File: config.mk
export PLATFORM = ihp-sg13g2
export DESIGN_NAME = btn_debounce
export DESIGN_NICKNAME = d
export VERILOG_FILES = /design/src/rtl/btn_pkg.sv /design/src/rtl/sample_tick.sv /design/src/rtl/btn_debounce.sv
export SDC_FILE = /design/constraint.sdc
export NUM_CORES = 1
export LEC_CHECK = 0
export ABC_AREA = 1
export ABC_CLOCK_PERIOD_IN_PS = 2200
export BUFFER_PORTS_ARGS = -buffer_cell sg13g2_buf_2
export CORE_ASPECT_RATIO = 0.75
export CORE_MARGIN = 20
export CORE_UTILIZATION = 23
export CTS_CLUSTER_SIZE = 4
export DETAILED_ROUTE_END_ITERATION = 7
export PLACE_DENSITY = 0.49
export SYNTH_ARGS = -nofsm -noshare
export SYNTH_HDL_FRONTEND = slang
export SYNTH_SLANG_ARGS = --single-unit
File: constraint.sdc
create_clock -name clock -period 2.2 [get_ports clock]
set_input_delay 0.33 -clock clock [delete_from_list [all_inputs] [get_ports clock]]
set_output_delay 0.33 -clock clock [all_outputs]
set_load 0.1 [all_outputs]
File: src/rtl/btn_pkg.sv
// ---------------------------------------------------------------------------
// btn_pkg
//   Shared types and defaults for the push-button debouncer.
//   - btn_state_t      : debouncer FSM states
//   - DEFAULT_CLK_FREQ : default system clock frequency in Hz
//   - DEFAULT_SAMPLE_FREQ : default debounce sample rate in Hz
// ---------------------------------------------------------------------------
package btn_pkg;

    localparam int unsigned DEFAULT_CLK_FREQ    = 12_000_000;
    localparam int unsigned DEFAULT_SAMPLE_FREQ = 1_000;

    typedef enum logic [1:0] {
        RELEASED,
        CONFIRM_PRESS,
        PRESSED,
        CONFIRM_RELEASE
    } btn_state_t;

endpackage

File: src/rtl/sample_tick.sv
// ---------------------------------------------------------------------------
// sample_tick
//   Input conditioning for the debouncer: a two-flop synchroniser on the raw
//   button pin and a free-running prescaler that produces the slow sample tick.
//
//   Parameters
//     DIV     : prescaler period in clock cycles (must be >= 2)
//   Ports
//     clock   : system clock, all state on posedge
//     reset_n : asynchronous active-low reset
//     in      : raw button pin, asynchronous to clock
//     sync    : synchronised copy of in (second flop)
//     tick    : one-cycle strobe every DIV cycles, while the count is DIV-1
// ---------------------------------------------------------------------------
module sample_tick #(
    parameter int unsigned DIV = 12_000
) (
    input  logic clock,
    input  logic reset_n,
    input  logic in,
    output logic sync,
    output logic tick
);

    logic        meta;
    logic [31:0] count;

    // NOTE: non-blocking assignments make meta and sync two distinct flops;
    // blocking ones would collapse the chain into a single stage.
    always_ff @(posedge clock or negedge reset_n) begin
        if (!reset_n) begin
            meta <= 1'b0;
            sync <= 1'b0;
        end else begin
            meta <= in;
            sync <= meta;
        end
    end

    always_ff @(posedge clock or negedge reset_n) begin
        if (!reset_n) begin
            count <= '0;
        end else if (tick) begin
            count <= '0;
        end else begin
            count <= count + 32'd1;
        end
    end

    assign tick = (count == 32'(DIV - 1));

endmodule

File: src/rtl/btn_debounce.sv
// ---------------------------------------------------------------------------
// btn_debounce
//   Debounced push-button reader. The raw pin is synchronised and sampled on
//   a slow tick; a four-state FSM requires STABLE_SAMPLES agreeing samples
//   before the debounced level changes, and reports one-cycle press/release
//   events plus a wrapping press counter.
//
//   Optional feature (macro BTN_DEBOUNCE_LONG_PRESS_EN):
//     defined     : long_press pulses once when a press has been held for
//                   LONG_SAMPLES samples
//     not defined : no hold counter, long_press tied to 0
//
//   Parameters
//     CLK_FREQ       : system clock frequency in Hz
//     SAMPLE_FREQ    : sample tick rate in Hz, CLK_FREQ/SAMPLE_FREQ >= 2
//     STABLE_SAMPLES : agreeing samples needed to change state, >= 1
//     LONG_SAMPLES   : samples held before long_press fires, >= 1
//     COUNT_WIDTH    : width of press_count
//   Ports
//     clock          : system clock, all state on posedge
//     reset_n        : asynchronous active-low reset
//     in             : raw button pin, active-high
//     level          : debounced state, 1 = pressed
//     press          : one-cycle pulse on debounced press
//     release_pulse  : one-cycle pulse on debounced release
//                      (named so because `release` is a reserved word)
//     press_count    : debounced presses modulo 2^COUNT_WIDTH
//     long_press     : one-cycle pulse after LONG_SAMPLES samples held
// ---------------------------------------------------------------------------
module btn_debounce
    import btn_pkg::*;
#(
    parameter int unsigned CLK_FREQ       = DEFAULT_CLK_FREQ,
    parameter int unsigned SAMPLE_FREQ    = DEFAULT_SAMPLE_FREQ,
    parameter int unsigned STABLE_SAMPLES = 20,
    parameter int unsigned LONG_SAMPLES   = 1000,
    parameter int unsigned COUNT_WIDTH    = 8
) (
    input  logic                   clock,
    input  logic                   reset_n,
    input  logic                   in,
    output logic                   level,
    output logic                   press,
    output logic                   release_pulse,
    output logic [COUNT_WIDTH-1:0] press_count,
    output logic                   long_press
);

    localparam int unsigned DIV      = CLK_FREQ / SAMPLE_FREQ;
    localparam int unsigned STABLE_W = $clog2(STABLE_SAMPLES + 1);

    logic                sync;
    logic                tick;
    btn_state_t          state;
    logic [STABLE_W-1:0] stable;
    logic                last_sample;

    sample_tick #(
        .DIV (DIV)
    ) u_sample_tick (
        .clock   (clock),
        .reset_n (reset_n),
        .in      (in),
        .sync    (sync),
        .tick    (tick)
    );

    // stable is 0 in RELEASED/PRESSED, so this single compare also covers
    // STABLE_SAMPLES == 1, where the first disagreeing sample commits at once.
    assign last_sample = (stable == STABLE_W'(STABLE_SAMPLES - 1));

    // NOTE: every flop here, prescaler included, has an async reset so that a
    // reset mid-confirm discards partial progress and the tick phase restarts.
    always_ff @(posedge clock or negedge reset_n) begin
        if (!reset_n) begin
            state         <= RELEASED;
            stable        <= '0;
            level         <= 1'b0;
            press         <= 1'b0;
            release_pulse <= 1'b0;
            press_count   <= '0;
        end else begin
            // Pulses default low so each event lasts exactly one clock.
            press         <= 1'b0;
            release_pulse <= 1'b0;

            if (tick) begin
                unique case (state)
                    RELEASED, CONFIRM_PRESS: begin
                        if (sync) begin
                            if (last_sample) begin
                                state       <= PRESSED;
                                stable      <= '0;
                                level       <= 1'b1;
                                press       <= 1'b1;
                                press_count <= press_count + 1'b1;
                            end else begin
                                state  <= CONFIRM_PRESS;
                                stable <= stable + 1'b1;
                            end
                        end else begin
                            // Aborted confirm: no event, level untouched.
                            state  <= RELEASED;
                            stable <= '0;
                        end
                    end

                    PRESSED, CONFIRM_RELEASE: begin
                        if (!sync) begin
                            if (last_sample) begin
                                state         <= RELEASED;
                                stable        <= '0;
                                level         <= 1'b0;
                                release_pulse <= 1'b1;
                            end else begin
                                state  <= CONFIRM_RELEASE;
                                stable <= stable + 1'b1;
                            end
                        end else begin
                            state  <= PRESSED;
                            stable <= '0;
                        end
                    end

                    default: begin
                        state  <= RELEASED;
                        stable <= '0;
                    end
                endcase
            end
        end
    end

`ifdef BTN_DEBOUNCE_LONG_PRESS_EN
    localparam int unsigned HOLD_W = $clog2(LONG_SAMPLES + 1);

    logic [HOLD_W-1:0] hold;

    // The counter sits at zero until the FSM commits a press, so it starts
    // from zero on entry to PRESSED. An aborted release returns to PRESSED
    // without clearing it, which keeps the one-pulse-per-press guarantee.
    // Saturating at LONG_SAMPLES stops a second pulse on a long hold.
    always_ff @(posedge clock or negedge reset_n) begin
        if (!reset_n) begin
            hold       <= '0;
            long_press <= 1'b0;
        end else begin
            long_press <= 1'b0;
            if (state == RELEASED || state == CONFIRM_PRESS) begin
                hold <= '0;
            end else if (tick && hold != HOLD_W'(LONG_SAMPLES)) begin
                hold <= hold + 1'b1;
                if (hold == HOLD_W'(LONG_SAMPLES - 1)) begin
                    long_press <= 1'b1;
                end
            end
        end
    end
`else
    assign long_press = 1'b0;
`endif

endmodule
==> metrics.md, run 1 <==
| Metric | Value |
|---|---|
| Run status | finished, final reports clean |
| Cells after Synth | 239 |
| Top cells by area, synth | sg13g2_dfrbpq_1 60%, sg13g2_xnor2_1 4.9%, sg13g2_nor2_1 4.7%, sg13g2_inv_1 4.4%, sg13g2_nand2_1 3.7% |
| Final period util | 88.1% |
| Type of the worst min-delay path | register to register |
| Count of buffer and inverter cells on the critical path | 1 |
| Final HPWL DP | 4750 um |
| Worst slack on hold paths | 0.196 ns |
| Number of pins exceeding their max-slew limit in the final report | 0 |
| Post-synth net total | 242 |
| Post-CTS Hold Fix Bufs | 0 |
| Period minus WS final | 1.94 ns |
| CP required | 2.26 ns |
| Number of cells on the worst reg-to-reg path | 12 |
| Number of buffers inserted by port buffering | 13 |
| Fin cells | 283 |
| Number of warnings printed during yosys synthesis | 1 |
| Reg2Reg Setup Slack | 0.26 ns |
| Synthesized area per cell | 17.4 um^2 |
| Worst path depth | 12 |
| Worst Tran Pin Value | 0.267 ns |
| Number of cells in the design after placement | 269 |
| Pwr Density | 389 nW/um^2 |
| Distinct cell type count of the synthesized netlist | 21 |
| Detailed-routing wirelength on Metal2 | 2920 um |
| Biggest cell delay along the critical path | 0.23 ns |
| Top flip-flop cell by instance count after synthesis | sg13g2_dfrbpq_1 |
| Clock-pin slew on the worst setup and hold paths | 0.03 ns |
| Max Fclk | 516 MHz |
| Buffer depth of the longest clock path | 2 |
| Remaining Overflow, GRT | 0 |
| Cell-by-cell trace of the critical path | nand3_1 -> nor2_1 -> inv_1 -> nor3_1 -> nand2_1 -> nor2_1 -> nand2_1 -> nor3_1 -> nand3_1 -> nor3_1 -> nand3_1 -> xnor2_1 |
| DR pass1 iterations | 4 |
| Clk_skew | 0.00253 ns |
| Worst setup path category | register to register |
| Worst Hold Path Cells | 0 |
| Fraction of layout instances using a drive strength above 1 | 9.89% |
| Final routed DRC violation total | 0 |
| Core box area | 17600 um^2 |
| Vertical die dimension | 157 um |
| RSZ-0062 raised after global routing | no |
| Number of max-fanout violations in the final report | 0 |
| Synth-to-Final Area Change | 11.6% |
| Antenna fix cells | 0 |
| Die Span X | 195 um |
| Clock Latency Late Sink | 0.17 ns |
| Sinks on the clock net | 51 |
| Maximum fanout along the worst path | 4 |
| 1st-iter DRT viols | 27 |
| Global-route wire length before repair | 9860 um |
| Vias/cell | 5.82 |
| Metal3 wire length | 3040 um |
| Setup repair bufs after CTS | 0 |
| WL per Instance | 21.2 um |
| Max-cap viol count | 0 |
| Setup TNS | 0 ns |
| Initial Util | 23.7% |
| Worst IR Drop VDD | 2500 uV |
| List of most frequent post-synthesis cells | 51 x sg13g2_dfrbpq_1, 34 x sg13g2_inv_1, 27 x sg13g2_nor2_1, 21 x sg13g2_nand2_1 |
| Number of endpoints with negative hold slack in the final report | 0 |
| Std-Cell Rows | 30 |
| Most frequently used cell type in the post-synthesis netlist | sg13g2_dfrbpq_1 |
| Overall via count from detail_route | 1648 |
| Highest routing layer actually used | Metal4 |
| H-tree depth reported by CTS | 3 |
| Clock tree from TritonCTS | done |
| Largest net degree at the start of global routing | 9 |
| Number of top-level pins | 15 |
| Via count of the first global-routing pass | 1719 |
| Standard cell with the maximum stage delay on the critical path | sg13g2_nor3_1 |
| Antenna violations before repair | 0 |
| Worst EP arrival | 2.00 ns |
| Kind of end point of the critical path | register |
| Nets | 283 |
| Type of element launching the critical path | register |
| Synth top area share | 60.0% |
| Count of inserted tapcells | 0 |
| Global router's overall resource usage | 2.85% |
| Sum of internal, switching and leakage power | 1.81 mW |
| Placer congestion estimate | 0.480 |
| WL final | 6000 um |
| Die outline area | 30600 um^2 |
| Delay-heaviest family, CP | simple AND/OR/NAND/NOR gates |
| Worst rel slew slack | 89.4% |
| Setup-violating endpoint count in the final report | 0 |
| Share of synthesized area occupied by flip-flops and latches | 60.0% |
| Residual antenna-violating net count after detailed routing | 0 |
| Clock buffers created by TritonCTS | 9 |
| CTS Root Cell | sg13g2_buf_8 |
| Synthesized cell area | 4170 um^2 |
| Total of flip-flops plus latches after synthesis | 51 |
| Number of gates resized after CTS | 0 |
| Standby leakage power | 824 nW |
| Cell type with the highest aggregate area in the netlist | sg13g2_dfrbpq_1 |
| Metal4 layer wire length in the routed design | 37 um |
==> path summary, 6_finish.rpt <==
kind,end,from
min in group asynchronous,press_count[0],reset_n
worst max-delay path,press_count[7],u_sample_tick.count[0]
max in group asynchronous,u_sample_tick.count[17],reset_n
worst min register to register,u_sample_tick.sync,u_sample_tick.meta
worst min-delay path,u_sample_tick.sync,u_sample_tick.meta
worst max register to register,press_count[7],u_sample_tick.count[0]
==> cells in the final DEF, fill, tap and decap left out, types with 2 or more instances in the layout <==
master / n
sg13g2_a21oi_1: 15
sg13g2_and2_1: 4
sg13g2_buf_1: 18
sg13g2_buf_2: 14
sg13g2_buf_8: 9
sg13g2_dfrbpq_1: 51
sg13g2_inv_1: 39
sg13g2_nand2_1: 21
sg13g2_nand2b_1: 2
sg13g2_nand3_1: 9
sg13g2_nand4_1: 7
sg13g2_nor2_1: 27
sg13g2_nor2b_1: 11
sg13g2_nor3_1: 15
sg13g2_nor3_2: 4
sg13g2_nor4_1: 10
sg13g2_o21ai_1: 3
sg13g2_xnor2_1: 14
sg13g2_xor2_1: 6
==> power by group <==
part	switching, mW	internal (mW)
combinational	0.0177	0.00475
clock	0.228	0.308
sequential	0.000529	1.25
total	0.246	1.56
==> metrics by stage <==
stage	worst slack [ns]	instance area, um^2	utilization (%)
2_1_floorplan	0.254	4170	-
3_3_place_gp	0.271	4410	25.1
3_5_place_dp	0.216	4410	25.1
4_1_cts	0.223	4650	26.4
5_1_grt	0.00415	4650	26.4
6_report	0.262	4650	26.4
==> layer usage <==
metal | up-vias | track usage (%)
Metal1 | 909 | -
Metal2 | 724 | 6.03
Metal3 | 15 | 5.39
Metal4 | 0 | 0
Metal5 | - | 0
==> logic make-up (layout without fill, tap and decap cells) <==
kind of cell | Yosys count | in the layout | synth area share, %
flops | 51 | 51 | 60.0
compound gates | 20 | 20 | 4.53
simple gates | 111 | 111 | 23.6
other cells | 1 | 1 | 0.174
buf+inv | 36 | 80 | 4.79
xor+xnor | 20 | 20 | 6.97
==> registers in the layout, summed over array words and instances, names as in the netlist <==
name,cells
press,1
stable,5
u_sample_tick.count,32
u_sample_tick.meta,1
release_pulse,1
level,1
press_count,8
u_sample_tick.sync,1
state,1
==> cell type report <==
type,count,area [um^2]
fill,1207,12900
clock buffer,9,212
sequential,51,2500
clock inverter,5,27.2
tie,1,7.26
multi-input combinational,151,1460
inverter,34,185
timing repair buffer,32,258
(Power assumes the default switching activity.)
==> inputs of run 2 (changes only) <==
--- a/config.mk
+++ b/config.mk
@@ -7,13 +7,13 @@
 export LEC_CHECK = 0
 export ABC_AREA = 1
 export ABC_CLOCK_PERIOD_IN_PS = 2200
-export BUFFER_PORTS_ARGS = -buffer_cell sg13g2_buf_2
 export CORE_ASPECT_RATIO = 0.75
 export CORE_MARGIN = 20
 export CORE_UTILIZATION = 23
 export CTS_CLUSTER_SIZE = 4
 export DETAILED_ROUTE_END_ITERATION = 7
-export PLACE_DENSITY = 0.49
+export DONT_BUFFER_PORTS = 1
+export PLACE_DENSITY = 0.48
 export SYNTH_ARGS = -nofsm -noshare
 export SYNTH_HDL_FRONTEND = slang
 export SYNTH_SLANG_ARGS = --single-unit
==> run 2 against run 1 <==
Cell count shrank 8.1%. Power shrank 0.62%. Critical path depth shrank 2. Worst setup slack gained 0.0081 ns. Clock skew is essentially flat. Largest power group unchanged.
==> metrics.md, run 2 (same netlist as run 1, synthesis figures left out) <==
| Metric | Value |
|---|---|
| Run status | finished, final reports clean |
| Type of element launching the critical path | register |
| Max reg flops | 32 (unchanged) |
| Global router's overall resource usage | 2.79% (-0.055 points) |
| Clk_skew | 0.00244 ns (-0.0000956 ns) |
| Core box area | 17600 um^2 (unchanged) |
| Metal4 layer wire length in the routed design | 69 um (+86%) |
| Most frequent standard cell in the layout excluding fill and tap cells | sg13g2_dfrbpq_1 |
| Setup TNS | 0 ns (unchanged) |
| Commonest cells after routing, fill and taps aside | 51 x sg13g2_dfrbpq_1, 39 x sg13g2_inv_1, 27 x sg13g2_nor2_1, 21 x sg13g2_nand2_1, 15 x sg13g2_a21oi_1 |
| Origin of the worst setup path | u_sample_tick.count[0] |
| Number of buffers inserted by port buffering | 0 (-13) |
| Worst rel slew slack | 80.8% (-8.5 points) |
| Max-cap viol count | 0 (unchanged) |
| WL per Instance | 22.4 um (+5.5%) |
| DR pass1 iterations | 6 (+2) |
| Type of the worst min-delay path | input pin to register |
| Global-route wire length before repair | 9800 um (-0.66%) |
| Die Span X | 195 um (unchanged) |
| Number of gates resized after CTS | 0 (unchanged) |
| Final period util | 87.7% (-0.37 points) |
| Worst Tran Pin Value | 0.480 ns (+0.214 ns) |
| Cell-by-cell trace of the critical path | nand3_1 -> nor3_2 -> nand4_1 -> nor3_2 -> nand4_1 -> nor3_2 -> nand4_1 -> nor2_2 -> nand3_1 -> xnor2_1 |
| Setup-violating endpoint count in the final report | 0 (unchanged) |
| Clock-pin slew on the worst setup and hold paths | 0.03 ns (about the same) |
| Die outline area | 30600 um^2 (unchanged) |
| Register containing the most flip-flops in the final layout | u_sample_tick.count |
| Number of pins exceeding their max-slew limit in the final report | 0 (unchanged) |
| Std-Cell Rows | 30 (unchanged) |
| Worst slack on hold paths | 0.184 ns (-0.0121 ns) |
| Via count of the first global-routing pass | 1708 (-0.64%) |
| Remaining Overflow, GRT | 0 (unchanged) |
| Kind of end point of the critical path | register |
| Antenna fix cells | 0 (unchanged) |
| Pwr Density | 402 nW/um^2 (+3.5%) |
| Worst setup path category | register to register |
| Sinks on the clock net | 51 (unchanged) |
| Period minus WS final | 1.93 ns (-0.00812 ns) |
| Maximum fanout along the worst path | 5 (+1) |
| Residual antenna-violating net count after detailed routing | 0 (unchanged) |
| RSZ-0062 raised after global routing | no |
| Overall via count from detail_route | 1578 (-4.2%) |
| CP required | 2.26 ns (about the same) |
| Buffer depth of the longest clock path | 2 (unchanged) |
| Initial Util | 23.7% (unchanged) |
| Count of inserted tapcells | 0 (unchanged) |
| Worst EP arrival | 1.99 ns (about the same) |
| Detailed-routing wirelength on Metal2 | 2810 um (-4.0%) |
| Clock Latency Late Sink | 0.17 ns (about the same) |
| Number of max-fanout violations in the final report | 0 (unchanged) |
| Setup repair bufs after CTS | 0 (unchanged) |
| Reg-to-Reg Start | u_sample_tick.count[0] |
| Biggest cell delay along the critical path | 0.23 ns (about the same) |
| 1st-iter DRT viols | 60 (+120%) |
| Post-CTS Hold Fix Bufs | 0 (unchanged) |
| WL final | 5820 um (-3.1%) |
| Placer congestion estimate | 0.482 (+0.42%) |
| Worst IR Drop VDD | 2630 uV (+5.3%) |
| Vias/cell | 6.07 (+4.2%) |
| Number of endpoints with negative hold slack in the final report | 0 (unchanged) |
| Delay-heaviest family, CP | simple AND/OR/NAND/NOR gates |
| Count of buffer and inverter cells on the critical path | 0 (-1) |
| Hold Path Origin | in |
| CTS Root Cell | sg13g2_buf_8 |
| Vertical die dimension | 157 um (unchanged) |
| Final routed DRC violation total | 0 (unchanged) |
| Standby leakage power | 838 nW (+1.7%) |
| Max Fclk | 518 MHz (+0.42%) |
| Synth-to-Final Area Change | 7.14% |
| Final HPWL DP | 4280 um (-10%) |
| H-tree depth reported by CTS | 3 (unchanged) |
| Largest net degree at the start of global routing | 52 (+43) |
| Standard cell with the maximum stage delay on the critical path | sg13g2_nand4_1 |
| Nets | 260 (-8.1%) |
| Clock tree from TritonCTS | done |
| Number of top-level pins | 15 (unchanged) |
| Fraction of layout instances using a drive strength above 1 | 5.77% (-4.1 points) |
| Antenna violations before repair | 0 (unchanged) |
| Largest registers in the final layout | u_sample_tick.count x32, press_count x8, stable x5 |
| Metal3 wire length | 2940 um (-3.3%) |
| Clock buffers created by TritonCTS | 9 (unchanged) |
run 2: cell types whose count changed in the layout (fill, tap and decap cells not counted):
cell,delta
sg13g2_buf_2,-14
sg13g2_buf_1,-9
sg13g2_nor3_1,-1
sg13g2_nor3_2,+1
run 2: per-layer routing:
metal   vias up  track usage, %  part of all wire, %
Metal3        8            5.17                   51
Metal4        0               0                  1.2
Metal1      863               -                    -
Metal2      707            6.08                   48
Metal5        -               0                    0
run 2: cell type report:
class                      count  area, um^2
sequential                    51        2500
inverter                      34         185
tie                            1        7.26
timing repair buffer           9        65.3
multi-input combinational    151        1470
clock inverter                 5        27.2
clock buffer                   9         212
fill                        1195       13100
run 2: final timing paths:
| path | end | depth (start not counted) | slack [ns] |
|---|---|---|---|
| max | u_sample_tick.count[30] | 10 | 0.27 |
| min | u_sample_tick.meta | 0 | 0.18 |
| max reg2reg | u_sample_tick.count[30] | 10 | 0.27 |
| min reg2reg | u_sample_tick.sync | 0 | 0.20 |
| max in group asynchronous | u_sample_tick.count[16] | 0 | 1.91 |
| min in group asynchronous | stable[3] | 0 | 0.26 |
run 2: report_power, final:
part | switching [mW] | total [mW] | internal, mW
Combinational | 0.00507 | 0.00635 | 0.00126
Clock | 0.232 | 0.541 | 0.308
Sequential | 0.000500 | 1.25 | 1.25
Total | 0.237 | 1.80 | 1.56
run 2: per-stage QoR:
| step | total power [mW] | setup slack (ns) | util, % | cell area [um^2] | std cells |
|---|---|---|---|---|---|
| floorplan | 1.27 | 0.254 | - | 4170 | 239 |
| global placement | 1.27 | 0.202 | 24.0 | 4220 | 246 |
| detailed placement | 1.27 | 0.172 | 24.0 | 4220 | 246 |
| CTS | 1.81 | 0.172 | 25.3 | 4460 | 260 |
| global route | 1.84 | 0.0414 | 25.4 | 4460 | 260 |
| finish | 1.80 | 0.270 | 25.4 | 4460 | 260 |
